$ cat src/rtl/acumulador_4_bit.sv
// Sequential operand feeder / result collector wrapped around a combinational WIDTH-bit adder.
// Accepts a job of len operands, accumulates modulo 2^WIDTH and reports a sticky carry flag.
module acumulador_4_bit #(
    parameter int unsigned WIDTH = 4,
    parameter int unsigned CNT_W = 4
) (
    input  logic             clk,
    input  logic             rst,
    input  logic             start,
    input  logic [CNT_W-1:0] len,
    input  logic [WIDTH-1:0] in_data,
    input  logic             in_valid,
    output logic             in_ready,
    output logic [WIDTH-1:0] add_a,
    output logic [WIDTH-1:0] add_b,
    output logic             add_cin,
    input  logic [WIDTH:0]   add_s,
    output logic [WIDTH-1:0] result,
    output logic             overflow,
    output logic [CNT_W-1:0] count,
    output logic             out_valid,
    input  logic             out_ready,
    output logic             busy
);

    typedef enum logic [1:0] {StIdle, StLoad, StAdd, StDone} state_t;

    state_t           state_q, state_d;
    logic [WIDTH-1:0] acc_q;
    logic [WIDTH-1:0] op_q;
    logic             ovf_q;
    logic [CNT_W-1:0] count_q;
    logic [CNT_W-1:0] remaining_q;
    logic             out_valid_q;

    always_ff @(posedge clk or posedge rst) begin
        if (rst) begin
            state_q <= StIdle;
        end else begin
            state_q <= state_d;
        end
    end

    always_comb begin
        state_d = state_q;
        unique case (state_q)
            StIdle: begin
                if (start) begin
                    state_d = (len == '0) ? StDone : StLoad;
                end
            end
            StLoad: begin
                if (in_valid) begin
                    state_d = StAdd;
                end
            end
            StAdd: begin
                state_d = (remaining_q == CNT_W'(1)) ? StDone : StLoad;
            end
            StDone: begin
                // Only leave once the result has actually been offered.
                if (out_valid_q && out_ready) begin
                    state_d = StIdle;
                end
            end
            default: state_d = StIdle;
        endcase
    end

    always_ff @(posedge clk or posedge rst) begin
        if (rst) begin
            acc_q       <= '0;
            op_q        <= '0;
            ovf_q       <= 1'b0;
            count_q     <= '0;
            remaining_q <= '0;
            out_valid_q <= 1'b0;
        end else begin
            unique case (state_q)
                StIdle: begin
                    if (start) begin
                        acc_q       <= '0;
                        op_q        <= '0;
                        ovf_q       <= 1'b0;
                        count_q     <= '0;
                        remaining_q <= len;
                    end
                end
                StLoad: begin
                    if (in_valid) begin
                        op_q    <= in_data;
                        count_q <= count_q + CNT_W'(1);
                    end
                end
                StAdd: begin
                    // Carry is never fed back; it only sets the sticky flag.
                    acc_q       <= add_s[WIDTH-1:0];
                    ovf_q       <= ovf_q | add_s[WIDTH];
                    remaining_q <= remaining_q - CNT_W'(1);
                end
                default: ;
            endcase

            if (state_q == StDone) begin
                out_valid_q <= !(out_valid_q && out_ready);
            end else begin
                out_valid_q <= 1'b0;
            end
        end
    end

    always_comb begin
        in_ready = (state_q == StLoad);
        busy     = (state_q != StIdle);
    end

    assign add_a     = acc_q;
    assign add_b     = op_q;
    assign add_cin   = 1'b0;
    assign result    = acc_q;
    assign overflow  = ovf_q;
    assign count     = count_q;
    assign out_valid = out_valid_q;

endmodule

$ cat config.mk
export PLATFORM = asap7
export DESIGN_NAME = acumulador_4_bit
export DESIGN_NICKNAME = d
export VERILOG_FILES = /design/src/rtl/acumulador_4_bit.sv
export SDC_FILE = /design/constraint.sdc
export NUM_CORES = 1
export LEC_CHECK = 0
export BUFFER_PORTS_ARGS = -buffer_cell BUFx2_ASAP7_75t_R
export CAP_MARGIN = 5
export CORE_MARGIN = 1
export CORE_UTILIZATION = 55
export CORNER = BC
export DETAILED_ROUTE_END_ITERATION = 7
export PLACE_DENSITY = 0.84
export RECOVER_POWER = 100
export SLEW_MARGIN = 0
export SYNTH_ARGS = -nofsm -noshare
export SYNTH_HDL_FRONTEND = slang
export SYNTH_SLANG_ARGS = --single-unit
export TNS_END_PERCENT = 20
$ cat constraint.sdc
# times in ps, capacitances in fF
create_clock -name clk -period 480 [get_ports clk]
set_clock_uncertainty 15 [all_clocks]
set_input_delay 72 -clock clk [delete_from_list [all_inputs] [get_ports clk]]
set_output_delay 72 -clock clk [all_outputs]
set_load 3 [all_outputs]
==> out/results.tsv, run 1 <==
metric	value	unit
num_antenna_cells	0	
cts_resized	0	
synth.avg_cell_area	0.1411	µm²
drtPass1Iterations	3	
crit_type	register to output port	
slew_headroom	58.84	%
holdBufCountCts	0	
finalCritPeriodShare	63.73	%
rows	19	
clk_transition_reported_paths	24	ps
drt-vias-per-instance	6.149	
area_delta_synth_final	25.66	%
hold_depth	1	
grt_start_max_net_pins	21	
dp_hpwl	248.5	µm
drive_above_1_share	34.15	%
async_flop_share	100.0	%
synth_area_leaders	DFFASRHQNx1 (47%), AO32x1 (8.7%), INVx1 (5.7%)	
synth_cell_types	30	
finalPower	361.6	µW
ir_drop	7.851	mV
grt_pass1_wl	494	µm
sequentialPowerShare	38.7	%
rsz0062_at_grt	no	
yosysWarningCount	1	
drt-total-wl	314	µm
cts_tree	built	
setup_tns	0	ps
ys_top_cells_by_count	INVx1 (21), DFFASRHQNx1 (20), AO32x1 (12)	
nets	183	
die_x	7.407	µm
die_area	54.86	µm²
fp.dieH	7.407	µm
worst_ep_required_time	393	ps
netlist_area	16.08	µm²
pre_cts_ws	229.0	ps
share_comb_of_total_power	51.2	%
ff2ff_path_depth	4	
slew_violations	0	
clock_sink_count	20	
utilization	73.68	%
switching_share	43.23	%
htree_levels	1	
wl_m2	103	µm
core	27.43	µm²
grt_pass1_vias	1204	
critical_path_arrival	219	ps
ys_seq_area_share	47.14	%
power.density	17890	nW/µm²
place_area	19.86	µm²
yosysMostFrequentCell	INVx1	
end_kind	output port	
port_buffers	37	
synth-seq-cells	20	
ioPinCount	39	
status	finished, final reports clean	
clk_latency	34	ps
holdCritStartpoint	overflow	
clockRootBuffer	BUFx2	
max_freq	3.269	GHz
synthFlopType	DFFASRHQNx1	
netlist_instances	114	
finalHoldViolCount	0	
start_util	58.64	%
power.leakage	8.414	nW
clock_path_buffers	2	
p_int	205.3	µW
vias	1242	
fin_area	20.21	µm²
wl_m4	34	µm
drt_iter0_drc	31	
hp-class	register to register	
crit_start	state_q[0]	
final.min_clock_period	305.9	ps
final.setup.worst_slack	174.1	ps
postCtsSetupBuffers	0	
ant_nets	0	
tightest_slew	131.7	ps
drc	0	
wl_m3	150	µm
wire_per_inst	1.554	µm
setup_viol	0	
grt_overflow_total	0	
maxCapViolCount	0	
rr_startpoint	state_q[1]	
start_kind	register	
cts_made_buffers	3	
critPathMaxFanout	20	
synth_top_cell_area_share	47.14	%
yosysTopAreaCell	DFFASRHQNx1	
gr-usage-all-layers	7.096	%
gp_congestion	0.4835	
switchingPower	156.3	µW
clkPwrFrac	10.1	%
-- cell usage in the layout (no fill, tap or decap) --
cell type     n
OAI21x1       4
TIELOx1       1
AO32x1       12
OA211x2       2
AND2x2        5
OAI22x1       1
OR4x1         1
OA21x2        3
NOR2x1        3
AO21x1        5
INVx1        23
OR2x2         1
OA31x2        1
BUFx2        40
AO22x1        3
NAND2x1       5
TIEHIx1      20
OR3x1         4
OA33x2        1
AND4x1        1
BUFx8         1
NAND3x2       1
OR5x1         2
AOI21x1       3
AND3x2        1
DFFASRHQNx1  20
-- per-layer routing --
layer  track usage, %  part of all wire [%]  vias up
M7                  0                     0        -
M6                  0                     0        0
M5              3.915                   8.0        0
M4              2.634                    11       31
M3              13.72                    48      101
M2              14.85                    33      641
M1                  -                     -      469
-- registers in the layout (all words and copies together), names as in the netlist --
name,count
out_valid,1
remaining_q,4
add_b,4
state_q,2
add_a,4
count,4
overflow,1
-- per-stage QoR --
step                cells  hold slack [ps]
finish                202            25.40
global route          202            26.33
CTS                   202            25.26
detailed placement    198            24.98
global placement      198            23.22
floorplan             133            22.22
-- power by group through the flow --
stage / Sequential (mW) / Combinational, mW / Clock (mW)
floorplan: 0.123 / 0.170 / 0
global placement: 0.142 / 0.183 / 0
detailed placement: 0.143 / 0.185 / 0
CTS: 0.141 / 0.186 / 0.0372
global route: 0.142 / 0.192 / 0.0384
finish: 0.140 / 0.185 / 0.0364
-- final timing paths --
kind                             end  slack, ps
setup / recovery            in_ready        174
max in group asynchronous   add_b[1]        382
hold reg to reg             overflow         25
min in group asynchronous  out_valid         48
hold / removal              overflow         25
setup reg to reg            count[1]        235
-- cell type report --
| cell class | count | area [µm²] |
|---|---|---|
| multi-input cells | 59 | 6.503 |
| inverters | 23 | 1.006 |
| well taps | 38 | 1.108 |
| flip-flops and latches | 20 | 7.582 |
| tie cells | 21 | 0.9185 |
| clock buffers | 4 | 0.3937 |
| fillers | 144 | 7.217 |
| repair buffers | 37 | 2.697 |
-- worst max-delay path, cell delays in order, from the launching register on --
cell	delay [ps]
DFFASRHQNx1	97
INVx1	35
AND2x2	30
BUFx2	19
-- kinds of logic after synthesis --
| kind of cell | synth area share, % |
|---|---|
| buf+inv | 11.88 |
| other cells | 0.5440 |
| simple gates | 14.96 |
| compound gates | 25.48 |
| flops | 47.14 |
Note: power is estimated with default switching activity, not from simulation.
==> inputs of run 2 (changes only) <==
--- a/config.mk
+++ b/config.mk
@@ -8,10 +8,10 @@
 export BUFFER_PORTS_ARGS = -buffer_cell BUFx2_ASAP7_75t_R
 export CAP_MARGIN = 5
 export CORE_MARGIN = 1
-export CORE_UTILIZATION = 55
+export CORE_UTILIZATION = 46
 export CORNER = BC
 export DETAILED_ROUTE_END_ITERATION = 7
-export PLACE_DENSITY = 0.84
+export PLACE_DENSITY = 0.75
 export RECOVER_POWER = 100
 export SLEW_MARGIN = 0
 export SYNTH_ARGS = -nofsm -noshare
==> constraint.sdc (replaced) <==
# times in ps, capacitances in fF
create_clock -name clk -period 270 [get_ports clk]
set_clock_uncertainty 15 [all_clocks]
set_input_delay 40.5 -clock clk [delete_from_list [all_inputs] [get_ports clk]]
set_output_delay 40.5 -clock clk [all_outputs]
set_load 3 [all_outputs]
==> run 2 against run 1 <==
Against the previous run: sequential share of layout area decreased by 0.35 points; total power increased by 78%; utilization decreased by 13 points; register-to-register slack got worse by 210 ps; hold slack got worse by 23 ps; die area increased by 14%; combinational power increased by 85%; first-iteration DRC count decreased by 42%; setup slack got worse by 150 ps; flip-flop and latch count unchanged; global-route usage decreased by 0.49 points; non-clock buffer count increased by 1; largest cell class unchanged; highest routed layer unchanged.
==> out/results.tsv, run 2 (same netlist as run 1, synthesis figures left out) <==
metric	value	unit	change
status	finished, final reports clean		unchanged
die_x	7.912	µm	was 7.407 µm
mostFrequentLayoutCell	BUFx2		unchanged
slew_headroom	61.91	%	was 58.84%
drt_iter0_drc	18		was 31
wl_m2	107	µm	was 103 µm
power.density	31530	nW/µm²	was 17890 nW/µm²
drt-vias-per-instance	6.014		was 6.149
drt-total-wl	313	µm	was 314 µm
critPathMaxFanout	17		was 20
wire_per_inst	1.512	µm	was 1.554 µm
start_kind	register		unchanged
rsz0062_at_grt	no		unchanged
clk_latency	34	ps	about the same
core	33.37	µm²	was 27.43 µm²
drtPass1Iterations	3		unchanged
htree_levels	1		unchanged
num_antenna_cells	0		unchanged
clock_sink_count	20		unchanged
cp_num_buf_inv	1		was 2
cts_made_buffers	3		unchanged
gp_congestion	0.5195		was 0.4835
vias	1245		was 1242
tightest_slew	121.9	ps	was 131.7 ps
slew_violations	0		unchanged
grt_overflow_total	0		unchanged
max_freq	4.134	GHz	
maxCapViolCount	0		unchanged
grt_pass1_wl	514	µm	was 494 µm
ant_nets	0		unchanged
crit_chain	INVx1 > OA31x2 > OR3x1 > AND3x2		was INVx1 > AND2x2 > BUFx2
setup_tns	0	ps	unchanged
grt_pass1_vias	1238		was 1204
drive_above_1_share	34.55	%	was 34.15%
ioPinCount	39		unchanged
holdBufCountCts	0		unchanged
drc	0		unchanged
wl_m4	33	µm	was 34 µm
clockRootBuffer	BUFx2		unchanged
slowest_delay	75	ps	was 97 ps
rows	21		was 19
whs	2.587	ps	was 25.40 ps
gr-usage-all-layers	6.602	%	was 7.096%
critical_path_arrival	249	ps	was 219 ps
port_buffers	37		unchanged
crit_family	flip-flops		unchanged
ir_drop	15.84	mV	was 7.851 mV
cts_tree	built		unchanged
cts_resized	0		unchanged
crit_type	register to register		was register to output port
power.leakage	8.455	nW	was 8.414 nW
clock_path_buffers	2		unchanged
dp_hpwl	250.8	µm	was 248.5 µm
postCtsSetupBuffers	0		unchanged
final.min_clock_period	241.9	ps	
worst_ep_required_time	277	ps	was 393 ps
finalCritPeriodShare	89.59	%	
wl_m3	152	µm	was 150 µm
clk_transition_reported_paths	25	ps	was 24 ps
fp.dieH	7.912	µm	was 7.407 µm
die_area	62.60	µm²	was 54.86 µm²
setup_viol	0		unchanged
start_util	48.19	%	was 58.64%
cp_slowest_cell	DFFASRHQNx1		unchanged
nets	184		was 183
area_delta_synth_final	26.83	%	was 25.66%
mostFrequentLayoutCells	BUFx2 (41), INVx1 (23), DFFASRHQNx1 (20), TIEHIx1 (20), AO32x1 (12)		was BUFx2 (40), INVx1 (23), DFFASRHQNx1 (20), TIEHIx1 (20), AO32x1 (12)
end_kind	register		was output port
hp-class	input pin to register		was register to register
finalHoldViolCount	0		unchanged
grt_start_max_net_pins	21		unchanged
## run 2: changes by cell type in the layout (fill, tap and decap cells not counted), sizes merged
cell | previous run | this run
BUF | 41 | 42
## run 2: per-stage QoR
step	util (%)	instances	area [µm²]	total power, mW	setup slack [ps]
floorplan	-	133	16.91	0.5209	99.35
global placement	60.11	203	20.06	0.5800	64.48
detailed placement	60.11	203	20.06	0.5864	61.51
CTS	61.29	207	20.46	0.6509	37.27
global route	61.12	207	20.40	0.6666	21.14
finish	61.12	207	20.40	0.6432	28.11
## run 2: worst register-to-register path, delay by kind of cell, from the launching register on
family / cells / stage delay [ps]
buffers and inverters: 1 / 59
AO/OA/AOI/OAI: 1 / 46
AND/OR/NAND/NOR: 2 / 36
flip-flops: 1 / 75
## run 2: worst paths after layout
check / start / to / slack [ps] / depth (start not counted)
setup / recovery: state_q[1] / count[1] / 28 / 4
hold / removal: in_data[0] / add_b[0] / 3 / 2
setup reg to reg: state_q[1] / count[1] / 28 / 4
hold reg to reg: overflow / overflow / 26 / 1
max in group asynchronous: rst / out_valid / 203 / 2
min in group asynchronous: rst / add_b[3] / 17 / 2
## run 2: final cells by class
type                            count  area (µm²)
Fill cell                         194       12.98
Sequential cell                    20       7.582
Multi-Input combinational cell     59       6.503
Timing Repair Buffer               38       2.770
Tap cell                           42       1.225
Inverter                           23       1.006
Tie cell                           21      0.9185
Clock buffer                        4      0.3937
## run 2: power breakdown
part | total (mW) | internal [mW] | switching (mW) | leakage (nW)
logic | 0.342 | 0.156 | 0.187 | 5.92
registers | 0.234 | 0.178 | 0.0568 | 2.25
clock network | 0.0663 | 0.0318 | 0.0346 | 0.283
## run 2: metal layers
metal / track usage, % / part of all wire (%) / vias up
M7: 0 / 0 / -
M6: 0 / 0 / 0
M5: 2.857 / 6.1 / 0
M4: 3.030 / 11 / 22
M3: 13.37 / 49 / 85
M2: 13.26 / 34 / 667
M1: - / - / 471
==> inputs of run 3 (changes only) <==
--- a/config.mk
+++ b/config.mk
@@ -8,10 +8,10 @@
 export BUFFER_PORTS_ARGS = -buffer_cell BUFx2_ASAP7_75t_R
 export CAP_MARGIN = 5
 export CORE_MARGIN = 1
-export CORE_UTILIZATION = 46
+export CORE_UTILIZATION = 51
 export CORNER = BC
 export DETAILED_ROUTE_END_ITERATION = 7
-export PLACE_DENSITY = 0.75
+export PLACE_DENSITY = 0.79
 export RECOVER_POWER = 100
 export SLEW_MARGIN = 0
 export SYNTH_ARGS = -nofsm -noshare
==> constraint.sdc (replaced) <==
# times in ps, capacitances in fF
create_clock -name clk -period 237 [get_ports clk]
set_clock_uncertainty 15 [all_clocks]
set_input_delay 35.55 -clock clk [delete_from_list [all_inputs] [get_ports clk]]
set_output_delay 35.55 -clock clk [all_outputs]
set_load 3 [all_outputs]
==> run 3 against run 2 <==
Against the previous run: wire length increased by 5.1%; critical path depth down 1; design area is 3.4% higher; non-clock buffer count grew 10; clock power is 15% higher; highest routed layer unchanged.
==> out/results.tsv, run 3 (same netlist as run 1, synthesis figures left out) <==
metric	value	unit	change
dp_hpwl	252.9	µm	was 250.8 µm
gp_congestion	0.4990		was 0.5195
cp_num_buf_inv	2		was 1
num_antenna_cells	0		unchanged
holdCritStartpoint	in_valid		was in_data[0]
drc	0		unchanged
power.leakage	8.910	nW	was 8.455 nW
grt_pass1_vias	1253		was 1238
clock_sink_count	20		unchanged
finalHoldViolCount	0		unchanged
final.min_clock_period	226.3	ps	
rr_startpoint	state_q[1]		unchanged
start_kind	register		unchanged
drive_above_1_share	38.29	%	was 34.55%
nets	194		was 184
grt_util_m2	13.78	%	was 13.26%
start_util	53.54	%	was 48.19%
wire_per_inst	1.530	µm	was 1.512 µm
grt_pass1_wl	550	µm	was 514 µm
crit_chain	BUFx3 > NAND2x1 > BUFx2		was INVx1 > OA31x2 > OR3x1 > AND3x2
fp.dieH	7.615	µm	was 7.912 µm
die_area	57.99	µm²	was 62.60 µm²
grt_use_m3	15.16	%	was 13.37%
slew_headroom	62.38	%	was 61.91%
drt-vias-per-instance	6.065		was 6.014
rsz0062_at_grt	no		unchanged
slowest_delay	65	ps	was 75 ps
crit_family	flip-flops		unchanged
grt_use_m4	3.110	%	was 3.030%
max_freq	4.418	GHz	
slew_violations	0		unchanged
mostFrequentLayoutCell	BUFx2		unchanged
cts_tree	built		unchanged
tightest_slew	120.4	ps	was 121.9 ps
mostFrequentLayoutCells	BUFx2 (50), INVx1 (23), DFFASRHQNx1 (20), TIEHIx1 (20), AO32x1 (12)		was BUFx2 (41), INVx1 (23), DFFASRHQNx1 (20), TIEHIx1 (20), AO32x1 (12)
setup_viol	0		unchanged
ant_nets	0		unchanged
drt-total-wl	329	µm	was 313 µm
area_delta_synth_final	31.10	%	was 26.83%
drtPass1Iterations	2		was 3
ioPinCount	39		unchanged
status	finished, final reports clean		unchanged
ir_drop	17.21	mV	was 15.84 mV
drt_iter0_drc	22		was 18
setup_tns	0	ps	unchanged
die_x	7.615	µm	was 7.912 µm
htree_levels	1		unchanged
end_kind	output port		was register
n_fill_cell	168		was 194
cts_made_buffers	3		unchanged
vias	1304		was 1245
whs	4.914	ps	was 2.587 ps
hp-class	input pin to register		unchanged
port_buffers	37		unchanged
crit_start	state_q[0]		was state_q[1]
power.density	35200	nW/µm²	was 31530 nW/µm²
grt.busiest_layer	M3		unchanged
grt_start_max_net_pins	21		unchanged
clk_latency	35	ps	was 34 ps
critical_path_arrival	176	ps	was 249 ps
finalCritPeriodShare	95.50	%	
gr-usage-all-layers	7.286	%	was 6.602%
cp_slowest_cell	DFFASRHQNx1		unchanged
clock_path_buffers	2		unchanged
worst_ep_required_time	186	ps	was 277 ps
maxCapViolCount	0		unchanged
grt_overflow_total	0		unchanged
rows	20		was 21
crit_type	register to output port		was register to register
clockRootBuffer	BUFx2		unchanged
core	30.03	µm²	was 33.37 µm²
critPathMaxFanout	15		was 17
clk_transition_reported_paths	26	ps	was 25 ps
finalPower	742.2	µW	was 643.2 µW
==> run 3: cell types whose count changed in the layout (fill, tap and decap cells not counted) <==
cell	change
BUFx3	+1
BUFx2	+9
==> run 3: through the flow <==
| step | util [%] | instance area, µm² | std cells | setup WS, ps |
|---|---|---|---|---|
| global route | 70.19 | 21.08 | 215 | 4.571 |
| finish | 70.19 | 21.08 | 215 | 10.67 |
| detailed placement | 66.89 | 20.09 | 202 | 38.71 |
| CTS | 70.39 | 21.14 | 215 | 8.497 |
| global placement | 66.89 | 20.09 | 202 | 40.31 |
| floorplan | - | 16.91 | 133 | 66.35 |
==> run 3: area by class of cell <==
class                           instances  area (µm²)  area share, %
Sequential cell                        20       7.582          35.96
Timing Repair Buffer                   48       3.514          16.67
Inverter                               23       1.006          4.772
Multi-Input combinational cell         59       6.503          30.84
Tap cell                               40       1.166          5.532
Tie cell                               21      0.9185          4.357
Clock buffer                            4      0.3937          1.867
==> run 3: worst paths after layout <==
check,end,slack (ps),cells after the start
setup / recovery,busy,11,3
hold / removal,count[3],5,2
setup reg to reg,remaining_q[1],18,5
hold reg to reg,overflow,25,1
max in group asynchronous,count[3],176,2
min in group asynchronous,add_a[2],11,2
==> run 3: where the power goes <==
part | switching (mW) | internal, mW | leakage (nW)
clock | 0.0400 | 0.0362 | 0.283
combinational | 0.215 | 0.183 | 6.38
sequential | 0.0650 | 0.202 | 2.25
==> run 3: timing repair <==
item	CTS	global route
setup buffers	0	0
hold endpoints to repair	9	0
gates resized for setup	0	0
hold buffers	9	0
==> run 3: routing by layer <==
metal  vias to the layer above  routed length, µm  share of wire, %
M1                         491                  -                 -
M3                          81                172                52
M5                           0                 22               6.7
M6                           0                  0                 0
M2                         708                103                31
M4                          24                 31               9.4
M7                           -                  0                 0
==> run 3: worst reg2reg max path: stages, from the launching register on <==
cell         delay (ps)
DFFASRHQNx1          75
INVx1                27
BUFx2                32
OAI21x1              25
AO21x1               15
AO22x1               17
